Note: the PDK is modified. The flow below ran on ASAP7 with modified .lib files, in which the cells' delays, pin capacitances and power were randomly rescaled. The results are therefore not those of the original ASAP7. The other PDK files (.lef, .gds, wire RC) are unchanged.

## config.mk

```make
export PLATFORM = asap7
export DESIGN_NAME = sev_seg_scan
export DESIGN_NICKNAME = d
export VERILOG_FILES = /design/src/rtl/sev_seg_scan.sv
export SDC_FILE = /design/constraint.sdc
export NUM_CORES = 1
export LEC_CHECK = 0
export ABC_AREA = 1
export BC_NLDM_LIB_FILES = /design/modified/asap7sc7p5t_AO_RVT_FF_nldm_211120.lib /design/modified/asap7sc7p5t_INVBUF_RVT_FF_nldm_220122.lib /design/modified/asap7sc7p5t_OA_RVT_FF_nldm_211120.lib /design/modified/asap7sc7p5t_SIMPLE_RVT_FF_nldm_211120.lib /design/modified/asap7sc7p5t_SEQ_RVT_FF_nldm_220123.lib
export BUFFER_PORTS_ARGS = -buffer_cell BUFx2_ASAP7_75t_R
export CORE_ASPECT_RATIO = 1.75
export CORE_MARGIN = 1
export CORE_UTILIZATION = 30
export CORNER = BC
export DETAILED_ROUTE_END_ITERATION = 8
export SKIP_CTS_REPAIR_TIMING = 1
export SLEW_MARGIN = 20
export SYNTH_ARGS = -nofsm -noshare
export SYNTH_HDL_FRONTEND = slang
export SYNTH_SLANG_ARGS = --single-unit
```

## constraint.sdc

```tcl
# times in ps, capacitances in fF
create_clock -name clk -period 225 [get_ports clk]
set_clock_uncertainty 15 [all_clocks]
set_input_delay 45 -clock clk [delete_from_list [all_inputs] [get_ports clk]]
set_output_delay 45 -clock clk [all_outputs]
set_load 1 [all_outputs]
```

## src/rtl/sev_seg_scan.sv

```systemverilog
// Six-digit time-multiplexed seven-segment scanner with guard dead time, blink and blanking.
// Optional LEAD_ZERO_BLANK_EN: suppresses a leading zero in the hr1 digit (slot 5).
module sev_seg_scan #(
  parameter int unsigned CLK_HZ   = 50_000_000,
  parameter int unsigned SCAN_HZ  = 1000,
  parameter int unsigned GUARD    = 2,
  parameter int unsigned BLINK_HZ = 2
) (
  input  logic        clk,
  input  logic        rst,
  input  logic [23:0] digits,
  input  logic [5:0]  blank_mask,
  input  logic [5:0]  blink,
  output logic [6:0]  seg_n,
  output logic [5:0]  an_n,
  output logic        frame_tick
);

  localparam int unsigned Div    = CLK_HZ / SCAN_HZ;
  localparam int unsigned Bdiv   = CLK_HZ / (2 * BLINK_HZ);
  localparam int unsigned PreW   = $clog2(Div);
  localparam int unsigned BcntW  = (Bdiv > 1) ? $clog2(Bdiv) : 1;

  localparam logic [PreW-1:0]  PreLast  = PreW'(Div - 1);
  localparam logic [PreW-1:0]  PreGuard = PreW'(GUARD);
  localparam logic [BcntW-1:0] BcntLast = BcntW'(Bdiv - 1);

  logic [PreW-1:0]  pre_q;
  logic [2:0]       idx_q;
  logic [3:0]       cur_q;
  logic [BcntW-1:0] bcnt_q;
  logic             bphase_q;

  logic       slot_end;
  logic       guard_on;
  logic [2:0] idx_nxt;
  logic       suppressed;
  logic [6:0] seg_dec;
  logic [5:0] an_d;
  logic [6:0] seg_d;

  always_comb begin
    slot_end = (pre_q == PreLast);
    guard_on = (pre_q < PreGuard);
    idx_nxt  = (idx_q == 3'd5) ? 3'd0 : idx_q + 3'd1;

    unique case (cur_q)
      4'd0:    seg_dec = 7'h40;
      4'd1:    seg_dec = 7'h79;
      4'd2:    seg_dec = 7'h24;
      4'd3:    seg_dec = 7'h30;
      4'd4:    seg_dec = 7'h19;
      4'd5:    seg_dec = 7'h12;
      4'd6:    seg_dec = 7'h02;
      4'd7:    seg_dec = 7'h78;
      4'd8:    seg_dec = 7'h00;
      4'd9:    seg_dec = 7'h10;
      default: seg_dec = 7'h7F;
    endcase

    suppressed = blank_mask[idx_q] | (blink[idx_q] & bphase_q) | (cur_q > 4'd9);
`ifdef LEAD_ZERO_BLANK_EN
    if (idx_q == 3'd5 && cur_q == 4'd0) begin
      suppressed = 1'b1;
    end
`endif

    an_d  = guard_on ? 6'h3F : ~(6'b000001 << idx_q);
    seg_d = (guard_on || suppressed) ? 7'h7F : seg_dec;
  end

  // cur resets to an invalid code so the first slot after reset stays dark
  // instead of flashing a value that was never captured.
  always_ff @(posedge clk or negedge rst) begin
    if (!rst) begin
      pre_q      <= '0;
      idx_q      <= 3'd0;
      cur_q      <= 4'hF;
      bcnt_q     <= '0;
      bphase_q   <= 1'b0;
      an_n       <= 6'h3F;
      seg_n      <= 7'h7F;
      frame_tick <= 1'b0;
    end else begin
      pre_q <= slot_end ? '0 : pre_q + 1'b1;
      if (slot_end) begin
        idx_q <= idx_nxt;
        cur_q <= digits[{idx_nxt, 2'b00} +: 4];
      end
      if (bcnt_q == BcntLast) begin
        bcnt_q   <= '0;
        bphase_q <= ~bphase_q;
      end else begin
        bcnt_q <= bcnt_q + 1'b1;
      end
      an_n       <= an_d;
      seg_n      <= seg_d;
      frame_tick <= slot_end && (idx_q == 3'd5);
    end
  end

endmodule

```

## asap7_excerpts/config.mk

```make
# From asap7/config.mk (excerpt)
# A value set with ?= is a default, which the design's own settings replace.
export DONT_USE_CELLS          = *x1p*_ASAP7* *xp*_ASAP7*
export DONT_USE_CELLS          += SDF* ICG*
export PLACE_DENSITY ?= 0.60
export MIN_ROUTING_LAYER       ?= M2
export MIN_CLK_ROUTING_LAYER   ?= M4
export MAX_ROUTING_LAYER       ?= M7
```

## asap7_excerpts/tech.lef

```lef
# From asap7/lef/asap7_tech_1x_201209.lef (excerpt)
LAYER M1
  TYPE ROUTING ;
  DIRECTION VERTICAL ;
  PITCH 0.036 ;
  WIDTH 0.018 ;
END M1
LAYER M2
  TYPE ROUTING ;
  DIRECTION HORIZONTAL ;
  WIDTH 0.018 ;
  PITCH 0.045 0.036 ;
END M2
LAYER M3
  TYPE ROUTING ;
  DIRECTION VERTICAL ;
  PITCH 0.036 ;
  WIDTH 0.018 ;
END M3
LAYER M4
  TYPE ROUTING ;
  DIRECTION HORIZONTAL ;
  PITCH 0.048 ;
  WIDTH 0.024 ;
END M4
LAYER M5
  TYPE ROUTING ;
  DIRECTION VERTICAL ;
  PITCH 0.048 ;
  WIDTH 0.024 ;
END M5
LAYER M6
  TYPE ROUTING ;
  DIRECTION HORIZONTAL ;
  PITCH 0.064 ;
  WIDTH 0.032 ;
END M6
LAYER M7
  TYPE ROUTING ;
  DIRECTION VERTICAL ;
  PITCH 0.064 ;
  WIDTH 0.032 ;
  TYPE ROUTING ;
  DIRECTION VERTICAL ;
END M7
# From asap7/lef/asap7sc7p5t_28_R_1x_220121a.lef (excerpt)
SITE asap7sc7p5t
  CLASS CORE ;
  SIZE 0.054 BY 0.270 ;
END asap7sc7p5t
```

## asap7_excerpts/setRC.tcl

```tcl
# From asap7/setRC.tcl (excerpt)
# Resistance in kohm and capacitance in fF, per um of wire. Final timing uses extracted values instead.
set_layer_rc -layer M2 -resistance 4.62311E-02 -capacitance 1.84542E-01
set_layer_rc -layer M3 -resistance 3.63251E-02 -capacitance 1.53955E-01
set_layer_rc -layer M4 -resistance 2.03083E-02 -capacitance 1.89434E-01
set_layer_rc -layer M5 -resistance 1.93005E-02 -capacitance 1.71593E-01
set_layer_rc -layer M6 -resistance 1.18619E-02 -capacitance 1.76146E-01
set_layer_rc -layer M7 -resistance 1.25311E-02 -capacitance 1.47030E-01
set_wire_rc -signal -resistance 3.23151E-02 -capacitance 1.73323E-01
set_wire_rc -clock -resistance 5.13971E-02 -capacitance 1.44549E-01
```

## asap7_excerpts/modified/cells.lib

```liberty
/* Modified .lib (not the original ASAP7 values) */
/* An excerpt, not the whole library; the values are the modified ones that the flow read. Cells:
   for some kinds of gate, the type with the most total area after synthesis of the first run. Some
   cells of the worst setup path after synthesis of the first run are included. Delay tables are
   given for some arcs of that path, cut to the rows and columns near its slews and loads. Of an
   arc's conditions, only those that set its delay on the path are kept. Further tables are
   examples, with their first few index points only. Units and nominal conditions, the same in each
   file, are given once. Everything else is left out. */
/* /design/modified/asap7sc7p5t_AO_RVT_FF_nldm_211120.lib (modified) */
library (asap7sc7p5t_AO_RVT_FF_nldm_211120) {
  delay_model : table_lookup;
  capacitive_load_unit (1,ff);
  leakage_power_unit : "1pW";
  time_unit : "1ps";
  voltage_unit : "1V";
  nom_voltage : 0.77;
  lu_table_template (delay_template_7x7_x1) {
    variable_1 : input_net_transition;
    variable_2 : total_output_net_capacitance;
  }
  cell (AOI21x1_ASAP7_75t_R) {
    area : 0.11664;
    leakage_power () {
      value : 54.939;
    }
    pin (Y) {
      direction : output;
      function : "(!A1 * !B) + (!A2 * !B)";
      timing () {
        related_pin : "B";
        timing_sense : negative_unate;
        timing_type : combinational;
        when : "(A1 * !A2)";
        cell_rise (delay_template_7x7_x1) {
          index_1 ("20, 40");
          index_2 ("0.72, 1.44");
          values ( \
            "13.962, 16.9027", \
            "17.8762, 21.7415" \
          );
        }
      }
    }
    pin (A1) {
      direction : input;
      capacitance : 1.12821;
    }
    pin (A2) {
      direction : input;
      capacitance : 0.991691;
    }
    pin (B) {
      direction : input;
      capacitance : 1.12987;
    }
  }
}
/* /design/modified/asap7sc7p5t_INVBUF_RVT_FF_nldm_220122.lib (modified) */
library (asap7sc7p5t_INVBUF_RVT_FF_nldm_211120) {
  lu_table_template (delay_template_7x7_x1) {
    variable_1 : input_net_transition;
    variable_2 : total_output_net_capacitance;
  }
  cell (BUFx6f_ASAP7_75t_R) {
    area : 0.1458;
    leakage_power () {
      value : 174.823;
    }
    pin (Y) {
      direction : output;
      function : "A";
      timing () {
        related_pin : "A";
        timing_sense : positive_unate;
        timing_type : combinational;
        cell_rise (delay_template_7x7_x1) {
          index_1 ("5, 10, 20");
          index_2 ("2.88, 5.76");
          values ( \
            "13.4155, 15.454", \
            "15.3062, 17.3344", \
            "18.3485, 20.4001" \
          );
        }
      }
    }
    pin (A) {
      direction : input;
      capacitance : 1.43981;
    }
  }
  cell (INVx1_ASAP7_75t_R) {
    area : 0.04374;
    leakage_power () {
      value : 36.8563;
    }
    pin (Y) {
      direction : output;
      function : "!A";
    }
    pin (A) {
      direction : input;
      capacitance : 0.560647;
    }
  }
  cell (INVx3_ASAP7_75t_R) {
    area : 0.0729;
    pin (Y) {
      direction : output;
      function : "!A";
      timing () {
        related_pin : "A";
        timing_sense : negative_unate;
        timing_type : combinational;
        cell_rise (delay_template_7x7_x1) {
          index_1 ("5, 10, 20");
          index_2 ("1.44, 2.88");
          values ( \
            "5.98138, 7.79848", \
            "7.62289, 9.9966", \
            "9.96741, 13.0696" \
          );
        }
      }
    }
    pin (A) {
      direction : input;
      capacitance : 1.60675;
    }
  }
}
/* /design/modified/asap7sc7p5t_OA_RVT_FF_nldm_211120.lib (modified) */
library (asap7sc7p5t_OA_RVT_FF_nldm_211120) {
  lu_table_template (delay_template_7x7_x1) {
    variable_1 : input_net_transition;
    variable_2 : total_output_net_capacitance;
  }
  power_lut_template (power_template_7x7_x1) {
    variable_1 : input_transition_time;
    variable_2 : total_output_net_capacitance;
  }
  cell (OAI21x1_ASAP7_75t_R) {
    area : 0.11664;
    leakage_power () {
      value : 62.2707;
    }
    pin (Y) {
      direction : output;
      function : "(!A1 * !A2) + (!B)";
      timing () {
        related_pin : "B";
        timing_sense : negative_unate;
        timing_type : combinational;
        when : "(!A1 * A2)";
        cell_fall (delay_template_7x7_x1) {
          index_1 ("5, 10");
          index_2 ("2.88, 5.76");
          values ( \
            "10.4556, 16.049", \
            "11.8058, 17.4373" \
          );
        }
      }
      internal_power () {
        related_pin : "B";
        when : "(!A1 * A2)";
        rise_power (power_template_7x7_x1) {
          index_1 ("5, 10");
          index_2 ("0.72, 1.44, 2.88");
          values ( \
            "0.793546, 0.80889, 0.830231", \
            "0.775163, 0.784422, 0.803985" \
          );
        }
      }
    }
    pin (A1) {
      direction : input;
      capacitance : 1.02854;
    }
    pin (A2) {
      direction : input;
      capacitance : 0.895504;
    }
    pin (B) {
      direction : input;
      capacitance : 1.14448;
    }
  }
}
/* /design/modified/asap7sc7p5t_SIMPLE_RVT_FF_nldm_211120.lib (modified) */
library (asap7sc7p5t_SIMPLE_RVT_FF_nldm_250407) {
  lu_table_template (delay_template_7x7) {
    variable_1 : input_net_transition;
    variable_2 : total_output_net_capacitance;
  }
  power_lut_template (power_template_7x7) {
    variable_1 : input_transition_time;
    variable_2 : total_output_net_capacitance;
  }
  cell (AND2x2_ASAP7_75t_R) {
    area : 0.08748;
    cell_leakage_power : 88.6478;
    leakage_power () {
      value : 88.6478;
    }
    pin (Y) {
      direction : output;
      function : "(A * B)";
    }
    pin (A) {
      direction : input;
      capacitance : 0.672977;
    }
    pin (B) {
      direction : input;
      capacitance : 0.686643;
    }
  }
  cell (AND2x4_ASAP7_75t_R) {
    area : 0.1458;
    pin (Y) {
      direction : output;
      function : "(A * B)";
      timing () {
        related_pin : "A";
        timing_sense : positive_unate;
        timing_type : combinational;
        cell_fall (delay_template_7x7) {
          index_1 ("20, 40, 80");
          index_2 ("5.76, 11.52, 23.04");
          values ( \
            "26.4493, 31.1515, 39.7332", \
            "32.8619, 37.6619, 46.3213", \
            "42.0162, 46.9968, 55.7593" \
          );
        }
      }
    }
    pin (A) {
      direction : input;
      capacitance : 1.34267;
    }
    pin (B) {
      direction : input;
      capacitance : 1.29389;
    }
  }
  cell (NAND2x1_ASAP7_75t_R) {
    area : 0.08748;
    cell_leakage_power : 89.0878;
    leakage_power () {
      value : 89.0878;
    }
    pin (Y) {
      direction : output;
      function : "(!A) + (!B)";
      timing () {
        related_pin : "A";
        timing_sense : negative_unate;
        timing_type : combinational;
        cell_rise (delay_template_7x7) {
          index_1 ("5, 10, 20");
          index_2 ("0.72, 1.44");
          values ( \
            "10.159, 12.7819", \
            "12.3061, 14.9447", \
            "16.1055, 19.2451" \
          );
        }
      }
    }
    pin (A) {
      direction : input;
      capacitance : 1.08977;
    }
    pin (B) {
      direction : input;
      capacitance : 1.09136;
    }
  }
  cell (NOR2x1_ASAP7_75t_R) {
    area : 0.08748;
    cell_leakage_power : 37.6158;
    leakage_power () {
      value : 37.6158;
    }
    pin (Y) {
      direction : output;
      function : "(!A * !B)";
      timing () {
        related_pin : "A";
        timing_sense : negative_unate;
        timing_type : combinational;
        cell_fall (delay_template_7x7) {
          index_1 ("40, 80");
          index_2 ("1.44, 2.88, 5.76");
          values ( \
            "19.9039, 25.779, 35.3616", \
            "25.8701, 33.6268, 46.1992" \
          );
        }
      }
    }
    pin (A) {
      direction : input;
      capacitance : 1.1766;
    }
    pin (B) {
      direction : input;
      capacitance : 1.19253;
    }
  }
  cell (OR4x1_ASAP7_75t_R) {
    area : 0.10206;
    cell_leakage_power : 40.9741;
    leakage_power () {
      value : 40.9741;
    }
    pin (Y) {
      direction : output;
      function : "(A) + (B) + (C) + (D)";
      timing () {
        related_pin : "A";
        timing_sense : positive_unate;
        timing_type : combinational;
        cell_rise (delay_template_7x7) {
          index_1 ("5, 10, 20");
          index_2 ("0.72, 1.44, 2.88");
          values ( \
            "7.75321, 9.35404, 12.3563", \
            "8.86101, 10.4638, 13.4748", \
            "10.3881, 12.0228, 15.0594" \
          );
        }
      }
      internal_power () {
        related_pin : "D";
        rise_power (power_template_7x7) {
          index_1 ("5, 10, 20");
          index_2 ("0.72, 1.44");
          values ( \
            "0.621453, 0.641687", \
            "0.61607, 0.636639", \
            "0.609195, 0.623598" \
          );
        }
      }
    }
    pin (A) {
      direction : input;
      capacitance : 0.683207;
    }
    pin (B) {
      direction : input;
      capacitance : 0.638191;
    }
    pin (C) {
      direction : input;
      capacitance : 0.636827;
    }
    pin (D) {
      direction : input;
      capacitance : 0.655661;
    }
  }
  cell (TIEHIx1_ASAP7_75t_R) {
    area : 0.04374;
    cell_leakage_power : 0.78701;
    leakage_power () {
      value : 0.78701;
    }
    pin (H) {
      direction : output;
      function : "1";
    }
  }
  cell (XOR2x2_ASAP7_75t_R) {
    area : 0.16038;
    cell_leakage_power : 156.143;
    leakage_power () {
      value : 156.143;
    }
    pin (Y) {
      direction : output;
      function : "(A * !B) + (!A * B)";
      timing () {
        related_pin : "A";
        timing_sense : non_unate;
        timing_type : combinational;
        cell_rise (delay_template_7x7) {
          index_1 ("5, 10");
          index_2 ("1.44, 2.88");
          values ( \
            "27.6957, 30.7953", \
            "29.4549, 32.5595" \
          );
        }
      }
    }
    pin (A) {
      direction : input;
      capacitance : 1.0257;
    }
    pin (B) {
      direction : input;
      capacitance : 1.11419;
    }
  }
}
/* /design/modified/asap7sc7p5t_SEQ_RVT_FF_nldm_220123.lib (modified) */
library (asap7sc7p5t_SEQ_RVT_FF_nldm_220123) {
  lu_table_template (delay_template_7x7) {
    variable_1 : input_net_transition;
    variable_2 : total_output_net_capacitance;
  }
  power_lut_template (passive_power_template_7x1) {
    variable_1 : input_transition_time;
  }
  cell (DFFASRHQNx1_ASAP7_75t_R) {
    area : 0.37908;
    leakage_power () {
      value : 190.671;
    }
    pin (QN) {
      direction : output;
      function : "IQN";
      timing () {
        related_pin : "CLK";
        timing_sense : non_unate;
        timing_type : rising_edge;
        cell_rise (delay_template_7x7) {
          index_1 ("5, 10, 20");
          index_2 ("2.88, 5.76, 11.52");
          values ( \
            "42.601, 51.5047, 66.6507", \
            "44.0067, 52.9086, 68.0886", \
            "46.4978, 55.4025, 70.5768" \
          );
        }
      }
    }
    pin (CLK) {
      direction : input;
      capacitance : 0.412585;
      internal_power () {
        when : "(!D * !RESETN * !SETN * !QN)";
        rise_power (passive_power_template_7x1) {
          index_1 ("5, 10, 20");
          values ( \
            "0.41478, 0.408778, 0.402965" \
          );
        }
      }
    }
    pin (D) {
      direction : input;
      capacitance : 0.511212;
    }
    pin (RESETN) {
      direction : input;
      capacitance : 0.658385;
    }
    pin (SETN) {
      direction : input;
      capacitance : 0.954857;
    }
    ff (IQN,IQNN) {
      clear : "!SETN";
      clocked_on : "CLK";
      next_state : "!D";
      preset : "!RESETN";
    }
  }
}
```

Results with the modified .lib:
## Cells and area after synthesis of the first run, for the excerpt's cell types

Cells by type:

| cell type | number | area (um^2) |
|---|---|---|
| DFFASRHQNx1 | 62 | 23.503 |
| OAI21x1 | 40 | 4.666 |
| OR4x1 | 45 | 4.593 |
| NAND2x1 | 40 | 3.499 |
| INVx1 | 74 | 3.237 |
| XOR2x2 | 19 | 3.047 |
| AOI21x1 | 19 | 2.216 |
| NOR2x1 | 14 | 1.225 |
| AND2x2 | 12 | 1.050 |
| BUFx6f | 4 | 0.583 |
| INVx3 | 5 | 0.364 |
| AND2x4 | 1 | 0.146 |
| TIEHIx1 | 1 | 0.044 |
| other types (21) | 98 | 9.608 |
| total | 434 | 57.781 |

## Cell delays on the worst setup path before layout of the first run

No wires, ideal clock.

| launch | value |
|---|---|
| path type | register -> register |
| launch clock arrival | 0.0 ps |

Arcs:

| cell type | timing arc | edge in and out | input transition (ps) | load (fF) | arc delay (ps) |
|---|---|---|---|---|---|
| DFFASRHQNx1 | CLK to QN | rise to rise | 0.0 | 8.16 | 56.4 |
| NOR2x1 | A to Y | rise to fall | 52.8 | 2.41 | 26.2 |
| AND2x4 | A to Y | fall to fall | 30.2 | 6.24 | 30.1 |
| INVx3 | A to Y | fall to rise | 14.4 | 1.14 | 8.1 |
| OAI21x1 | B to Y | rise to fall | 9.1 | 5.57 | 16.8 |
| AOI21x1 | B to Y | fall to rise | 28.6 | 0.89 | 16.4 |
| OAI21x1 | A2 to Y | rise to fall | 19.5 | 1.61 | 10.0 |
| INVx3 | A to Y | fall to rise | 12.9 | 0.51 | 6.6 |

| at the end point | value |
|---|---|
| arrival time | 170.7 ps |
| data required time | 196.5 ps |
| path slack | 25.8 ps |

Results with the modified .lib:
==> results of run 1 <==
==> cell type report <==
type,instances,area [sq um]
inverter,83,3.86
clock inverter,2,0.131
tap,134,3.91
sequential,62,23.5
clock buffer,14,1.50
tie,62,2.71
fill,945,119
multi-input combinational,277,29.1
timing repair buffer,63,4.81
==> through the flow <==
| step | hold WS, ps | instances | power [mW] | setup WS [ps] | util |
|---|---|---|---|---|---|
| after floorplan | 6.27 | 495 | 0.363 | 25.8 | - |
| after global placement | 21.1 | 678 | 0.393 | 11.9 | 0.359 |
| after detailed placement | 21.7 | 678 | 0.394 | 7.76 | 0.359 |
| after CTS | -14.2 | 694 | 0.703 | 4.83 | 0.367 |
| after global routing | 12.1 | 697 | 0.723 | 0.969 | 0.369 |
| final | 13.4 | 697 | 0.699 | 8.13 | 0.369 |
==> critical path: cells and delay by family, from the launching register on <==
kind                   cells  cell delay (ps)
DFF                        1               63
AOI/OAI and AO/OA          3               60
and+or+nand+nor            2               36
buffers and inverters      2               27
==> cells in the mapped netlist, drive strengths merged <==
library cell / instances
AND2: 13
OR2: 24
AO21: 9
OR3: 27
NOR2: 15
OR4: 46
AND3: 6
OR5: 2
BUF: 11
NAND3: 2
OA211: 3
NOR3: 4
XOR2: 19
NAND2: 42
XNOR2: 2
OAI21: 40
OA21: 3
AOI22: 1
DFFASRHQN: 62
INV: 83
TIEHI: 1
AOI21: 19
==> per-layer routing <==
layer | GRT usage | vias up | wire length [um]
M1 | - | 1612 | -
M2 | 0.107 | 2238 | 359
M3 | 0.137 | 168 | 678
M4 | 0.0146 | 43 | 72
M5 | 0.0196 | 0 | 41
M6 | 0 | 0 | 0
M7 | 0 | - | 0
==> logic make-up after synthesis <==
family,synth area share
XOR/XNOR,0.0583
buffers and inverters,0.0888
other,0.000757
flip-flops,0.407
AND/OR/NAND/NOR,0.299
AO/OA/AOI/OAI,0.147
==> power by group <==
group / internal [mW] / total, mW / switching, mW
logic: 0.0308 / 0.0606 / 0.0298
clock network: 0.180 / 0.314 / 0.134
registers: 0.324 / 0.325 / 0.000514
total: 0.535 / 0.699 / 0.164
==> worst min path at each step <==
stage                        from                 end  slack, ps  depth (start not counted)
2_1_floorplan                 rst   an_n[0]$_DFF_PN1_          6                          0
3_3_place_gp   pre_q[0]$_DFF_PN0_  pre_q[0]$_DFF_PN0_         21                          0
3_5_place_dp   pre_q[0]$_DFF_PN0_  pre_q[0]$_DFF_PN0_         22                          0
4_1_cts                       rst   an_n[3]$_DFF_PN1_        -14                          1
5_1_grt                       rst  seg_n[4]$_DFF_PN1_         12                          3
6_report                      rst  seg_n[4]$_DFF_PN1_         13                          3
==> sequential cells by signal, summed over array words and instances, names as in the netlist <==
name / count
bcnt_q: 24
pre_q: 16
seg_n: 7
an_n: 6
cur_q: 4
idx_q: 3
bphase_q: 1
frame_tick: 1
==> results.ini, run 1 <==
[clock_network]
clk_pin_slew_ps=17
clockBufferDepth=2
cts_tree=built
root_buffer=BUFx4
insertion_delay_ps=56
clkSinkCount=62
htree_levels=3
numCtsBuffers=9

[drt]
wl_per_cell_um=1.65
ant_nets=0
dr.pass1.iters=3
avgViaCountPerCell=5.83
drc=0
drt_wl_total_um=1150
num_vias=4061
drtIter0Drc=45

[worst_setup_path]
path_common_cell=OAI21x1
rrSetupSlack_ps=8
crit_end=cur_q[3]$_DFFE_PN1P_
cp_slowest_stage_delay_ps=63
crit_type=flip-flop to flip-flop
crit_chain=INVx4, NOR2x1, OAI21x1, NAND2x1, AOI21x1, OAI21x1, INVx3
timing.rr.end=cur_q[3]$_DFFE_PN1P_
cp_slowest_cell=DFFASRHQNx1
cp-startpoint=idx_q[0]$_DFFE_PN0P_
cp-start-kind=flip-flop
endpoint_kind=flip-flop
reg2reg_depth=7
cp.arrival_ps=244
rr_startpoint=idx_q[0]$_DFFE_PN0P_
cp.required_ps=252
crit_fanout=9

[synth]
yosysWarnings=1
synth_cell_types=34
synth_area_leader_cell=DFFASRHQNx1
ys_seq_area_frac=0.407
synth.avg_cell_area_sq_um=0.133
synth_area_sq_um=57.8
netlist_top_cells_area=DFFASRHQNx1 41%, OAI21x1 8.1%, OR4x1 7.9%, NAND2x1 6.1%, INVx1 5.6%
synth-seq-cells=62
synth_top_area_frac=0.407
syn_inst=434

[grt]
grt_pass1_vias=4068
track_usage=0.0580
overflow=0
grt_pass1_wl_um=1880
grt_start_max_net_pins=28

[die]
ios=52
initial_utilization=0.306
core_area_sq_um=189
dieArea_sq_um=254
chipWidth_um=12.5
fp.dieH_um=20.4
rows=67

[timing]
finalCritPeriodShare=0.964
post-route-min-period_ps=217
fmax_ghz=4.61
maxSlewHeadroom=0.758
finalSetupTns_ps=0
tightest_slew_ps=77.3
finalHoldViolations=0
final_max_slew_viol_count=0
rsz0062_at_grt=false
setup_viol=0

[worst_hold_path]
hold_class=primary input to async pin

[place]
place_area_sq_um=67.7
port_buffers=51
dp_hpwl_um=938
gp_congestion=0.510

[pwr]
p_leak_nw=30.6
vdd_drop_max_mv=2.50
power_density_nw_per_um2=10100

[finish]
final_common_cell=INVx1
layout.nets=596
n_antenna_cell=0
syn_to_final_growth_pct=20.3
drive_above_1_share=0.277
final_cell_mix=75 x INVx1, 62 x DFFASRHQNx1, 62 x TIEHIx1
fin_area_sq_um=69.5

[flow_run]
cap_violations=0

[status]
outcome=complete, no violations

Power figures use the tool's default switching activity.
==> run 2: changes to the inputs <==
Settings changed: SETUP_SLACK_MARGIN set to 10.0.
Results with the modified .lib:
==> run 2 against run 1 <==
Count of clock-buffer cells in the layout stayed put. Worst hold slack got worse by 0.15 ps. Routed wire length is 0.26% higher. First-iteration DRC count up 18%. Non-clock buffer count up 2. Combinational power barely moved. Critical endpoint is now cur_q[2]$_DFFE_PN1P_. Largest power group unchanged.
==> results.ini, run 2 (same netlist as run 1, synthesis figures left out) <==
[finish]
final_cell_mix=75 x INVx1, 62 x DFFASRHQNx1, 62 x TIEHIx1
regMostFlops=bcnt_q
final_common_cell=INVx1
top_regs=bcnt_q x24, pre_q x16, seg_n x7
syn_to_final_growth_pct=21.0
largest_reg_flops=24  ; unchanged
layout.nets=599  ; +0.50%
n_antenna_cell=0  ; unchanged
finalNonFillerCells=700  ; +0.43%
drive_above_1_share=0.279  ; +0.00206
final.fill_count=943  ; -0.21%

[drt]
drt_wl_total_um=1160  ; +0.26%
wl_m2_um=365  ; +1.7%
dr_wl_m4_um=65  ; -9.7%
highest_layer=M5
num_vias=4061  ; unchanged
drc=0  ; unchanged
dr.pass1.iters=4  ; +1
ant_nets=0  ; unchanged
drtIter0Drc=53  ; +18%
wl_per_cell_um=1.65  ; -0.17%
avgViaCountPerCell=5.80  ; -0.43%
wl_m3_um=682  ; +0.59%

[flow_run]
cap_violations=0  ; unchanged

[worst_setup_path]
cp-start-kind=flip-flop
rrSetupSlack_ps=16  ; +8 ps
reg2reg_depth=7  ; unchanged
crit_type=flip-flop to flip-flop
cp.required_ps=252  ; about the same
timing.rr.end=cur_q[2]$_DFFE_PN1P_
endpoint_kind=flip-flop
crit_fanout=6  ; -3
rr_startpoint=idx_q[1]$_DFFE_PN0P_
cp.arrival_ps=236  ; -8 ps

[grt]
overflow=0  ; unchanged
grt_pass1_vias=4068  ; unchanged
grt_pass1_wl_um=1880  ; unchanged
track_usage=0.0580  ; unchanged
grt_start_max_net_pins=28  ; unchanged

[clock_network]
cts_tree=built
numCtsBuffers=9  ; unchanged
htree_levels=3  ; unchanged
root_buffer=BUFx4
insertion_delay_ps=56  ; about the same
clk_pin_slew_ps=17  ; about the same
clkSinkCount=62  ; unchanged
clockBufferDepth=2  ; unchanged

[status]
outcome=complete, no violations

[die]
initial_utilization=0.306  ; unchanged
dieArea_sq_um=254  ; unchanged
fp.dieH_um=20.4  ; unchanged
chipWidth_um=12.5  ; unchanged
core_area_sq_um=189  ; unchanged
rows=67  ; unchanged
ios=52  ; unchanged

[timing]
post-route-min-period_ps=209  ; -8.09 ps
finalSetupTns_ps=0  ; unchanged
rsz0062_at_grt=false
finalCritPeriodShare=0.928  ; -0.0360
finalHoldViolations=0  ; unchanged
final_max_slew_viol_count=0  ; unchanged
maxSlewHeadroom=0.757  ; -0.00111
setup_viol=0  ; unchanged
fmax_ghz=4.79  ; +3.9%
tightest_slew_ps=77.7  ; +0.354 ps
whs_ps=13.3  ; -0.152 ps

[pwr]
p_leak_nw=31.0  ; +1.5%
vdd_drop_max_mv=2.49  ; -0.51%
power_density_nw_per_um2=9990  ; -0.61%

[place]
dp_cells=678  ; unchanged
gp_congestion=0.510  ; unchanged
dp_hpwl_um=938  ; unchanged
port_buffers=51  ; unchanged

[worst_hold_path]
hold_class=primary input to async pin

==> run 2: worst max-delay path by stage <==
| stage | slack (ps) | from | end |
|---|---|---|---|
| detailed placement | 8 | idx_q[0]$_DFFE_PN0P_ | cur_q[0]$_DFFE_PN1P_ |
| finish | 16 | idx_q[1]$_DFFE_PN0P_ | cur_q[2]$_DFFE_PN1P_ |
| CTS | 5 | idx_q[0]$_DFFE_PN0P_ | cur_q[3]$_DFFE_PN1P_ |
| global placement | 12 | idx_q[0]$_DFFE_PN0P_ | cur_q[0]$_DFFE_PN1P_ |
| global route | 11 | idx_q[1]$_DFFE_PN0P_ | cur_q[2]$_DFFE_PN1P_ |
| floorplan | 26 | idx_q[0]$_DFFE_PN0P_ | cur_q[0]$_DFFE_PN1P_ |
==> run 2: per-stage QoR <==
step | total power, mW | area, sq um | utilization | setup slack [ps]
after floorplan | 0.363 | 60.4 | - | 25.8
after global placement | 0.393 | 67.7 | 0.359 | 11.9
after detailed placement | 0.394 | 67.7 | 0.359 | 7.76
after CTS | 0.703 | 69.3 | 0.367 | 4.83
after global routing | 0.723 | 69.9 | 0.371 | 10.6
final | 0.699 | 69.9 | 0.371 | 16.2
==> run 2: final cells by class <==
cell class | instances | area (sq um) | area share
clock buffer | 14 | 1.50 | 0.0215
clock inverter | 2 | 0.131 | 0.00188
inverter | 83 | 3.86 | 0.0553
multi-input combinational | 278 | 29.2 | 0.418
sequential | 62 | 23.5 | 0.336
tap | 134 | 3.91 | 0.0559
tie | 62 | 2.71 | 0.0388
timing repair buffer | 65 | 5.07 | 0.0726
==> run 2: layer usage <==
| layer | global-route usage | vias up |
|---|---|---|
| M4 | 0.0146 | 41 |
| M2 | 0.107 | 2250 |
| M3 | 0.137 | 150 |
| M7 | 0 | - |
| M6 | 0 | 0 |
| M5 | 0.0196 | 0 |
| M1 | - | 1620 |
==> run 2: report_power, final <==
group,internal (mW),leakage (nW),switching [mW]
Combinational,0.0308,23.5,0.0299
Sequential,0.324,6.68,0.000514
Clock,0.180,0.864,0.133
==> run 2: worst max-delay path: stages (launching register included) <==
cell and delay [ps]:
DFFASRHQNx1 61, NOR2x1 26, AND2x4 30, INVx3 9, OAI21x1 18, AOI21x1 19
OAI21x1 10, INVx3 7
==> run 3: changes to the inputs <==
Settings changed: CTS_BUF_LIST set to BUFx4_ASAP7_75t_R BUFx8_ASAP7_75t_R, RECOVER_POWER set to 100.
Results with the modified .lib:
==> run 3 against run 2 <==
Register-to-register slack got worse by 5 ps. Sequential power about the same. Critical path depth unchanged. Critical path type unchanged.
==> results.ini, run 3 (same netlist as run 1, synthesis figures left out) <==
[drt]
wl_m3_um=681  ; -0.15%
wl_m2_um=361  ; -1.1%
num_vias=4075  ; +0.34%
drc=0  ; unchanged
dr_wl_m4_um=70  ; +7.7%
drtIter0Drc=47  ; -11%
avgViaCountPerCell=5.82  ; +0.34%
drt_wl_total_um=1150  ; about the same
wl_per_cell_um=1.65  ; about the same
ant_nets=0  ; unchanged
dr.pass1.iters=3  ; -1

[worst_hold_path]
hold_class=primary input to async pin

[grt]
overflow=0  ; unchanged
grt_pass1_vias=4079  ; +0.27%
track_usage=0.0579  ; -0.0000817
grt_pass1_wl_um=1880  ; unchanged
grt_start_max_net_pins=28  ; unchanged

[pwr]
power_density_nw_per_um2=10100  ; +1.0%
p_leak_nw=30.8  ; -0.77%
vdd_drop_max_mv=2.76  ; +11%

[status]
outcome=complete, no violations

[finish]
fin_util=0.370  ; -0.00116
regMostFlops=bcnt_q
final.fill_count=947  ; +0.42%
n_antenna_cell=0  ; unchanged
syn_to_final_growth_pct=20.6
multi_input_area_sq_um=29.1  ; -0.45%
final_common_cell=INVx1
layout.nets=599  ; unchanged
final_cell_mix=75 x INVx1, 62 x DFFASRHQNx1, 62 x TIEHIx1
top_regs=bcnt_q x24, pre_q x16, seg_n x7
drive_above_1_share=0.276  ; -0.00353
finalNonFillerCells=700  ; unchanged
ff_latch_area_sq_um=23.5  ; unchanged
largest_reg_flops=24  ; unchanged

[timing]
maxSlewHeadroom=0.706  ; -0.0515
finalCritPeriodShare=0.948  ; +0.0206
whs_ps=13.1  ; -0.183 ps
fmax_ghz=4.69  ; -2.2%
final_max_slew_viol_count=0  ; unchanged
tightest_slew_ps=94.2  ; +16.5 ps
post-route-min-period_ps=213  ; +4.63 ps
rsz0062_at_grt=false
finalSetupTns_ps=0  ; unchanged
setup_viol=0  ; unchanged
finalHoldViolations=0  ; unchanged

[clock_network]
htree_levels=3  ; unchanged
root_buffer=BUFx4
clockBufferDepth=2  ; unchanged
cts_tree=built
numCtsBuffers=9  ; unchanged
clkSinkCount=62  ; unchanged
clk_pin_slew_ps=17  ; about the same
insertion_delay_ps=56  ; about the same

[worst_setup_path]
crit_type=flip-flop to flip-flop
endpoint_kind=flip-flop
crit_fanout=6  ; unchanged
cp.arrival_ps=240  ; +4 ps
crit_family=flip-flops
crit_chain=NOR2x1, AND2x2, INVx3, OAI21x1, AOI21x1, OAI21x1, INVx3
path_buf_inv=2  ; unchanged
cp_slowest_cell=DFFASRHQNx1
cp_slowest_stage_delay_ps=61  ; about the same
cp.required_ps=252  ; about the same
cp-start-kind=flip-flop

[die]
fp.dieH_um=20.4  ; unchanged
rows=67  ; unchanged
chipWidth_um=12.5  ; unchanged
core_area_sq_um=189  ; unchanged
dieArea_sq_um=254  ; unchanged
initial_utilization=0.306  ; unchanged
ios=52  ; unchanged

[flow_run]
cap_violations=0  ; unchanged

[place]
dp_cells=678  ; unchanged
port_buffers=51  ; unchanged
dp_hpwl_um=938  ; unchanged
gp_congestion=0.510  ; unchanged

[run 3: cell types whose count changed in the layout (fill, tap and decap cells not counted), moves of 2 or more]
| cell | change |
|---|---|
| BUFx3 | -3 |
| BUFx2 | +4 |
| INVx2 | +3 |
| BUFx8 | +3 |
| BUFx4f | -2 |
| BUFx5 | -3 |
[run 3: worst register-to-register path: cells and delay by family, from the launching register on]
kind / cells / stage delay [ps]
buf+inv: 2 / 18
compound gates: 3 / 48
flops: 1 / 61
simple gates: 2 / 58
[run 3: worst paths after layout]
| kind | startpoint | end | slack [ps] | cells after the start |
|---|---|---|---|---|
| max | idx_q[1]$_DFFE_PN0P_ | cur_q[2]$_DFFE_PN1P_ | 12 | 7 |
| min reg2reg | pre_q[0]$_DFF_PN0_ | pre_q[0]$_DFF_PN0_ | 21 | 0 |
| min | rst | cur_q[0]$_DFFE_PN1P_ | 13 | 3 |
| max in group asynchronous | rst | seg_n[6]$_DFF_PN1_ | 88 | 4 |
| max reg2reg | idx_q[1]$_DFFE_PN0P_ | cur_q[2]$_DFFE_PN1P_ | 12 | 7 |
| min in group clk | digits[8] | cur_q[0]$_DFFE_PN1P_ | 20 | 6 |
[run 3: where the power goes]
group          total (mW)  switching, mW  internal [mW]  leakage, nW
Combinational      0.0598         0.0297         0.0300         23.2
Sequential          0.325       0.000514          0.324         6.68
Clock               0.319          0.136          0.183        0.931
Total               0.703          0.166          0.537         30.8
[run 3: routing by layer]
layer / vias up / track usage / part of all wire
M4: 40 / 0.0122 / 0.061
M6: 0 / 0 / 0
M2: 2246 / 0.106 / 0.31
M7: - / 0 / 0
M3: 169 / 0.137 / 0.59
M1: 1620 / - / -
M5: 0 / 0.0215 / 0.036
[run 3: cell type report]
type | instances | share of cell area
Clock buffer | 12 | 0.0207
Clock inverter | 4 | 0.00356
Inverter | 83 | 0.0550
Multi-Input combinational cell | 278 | 0.417
Sequential cell | 62 | 0.337
Tap cell | 134 | 0.0561
Tie cell | 62 | 0.0389
Timing Repair Buffer | 65 | 0.0711
[run 3: metrics by stage]
stage                     cell area, sq um  setup slack (ps)  power (mW)
after floorplan                       60.4              25.8       0.363
after global placement                67.7              11.9       0.393
after detailed placement              67.7              7.76       0.394
after CTS                             69.3              4.84       0.708
after global routing                  69.7              6.02       0.726
final                                 69.7              11.6       0.703
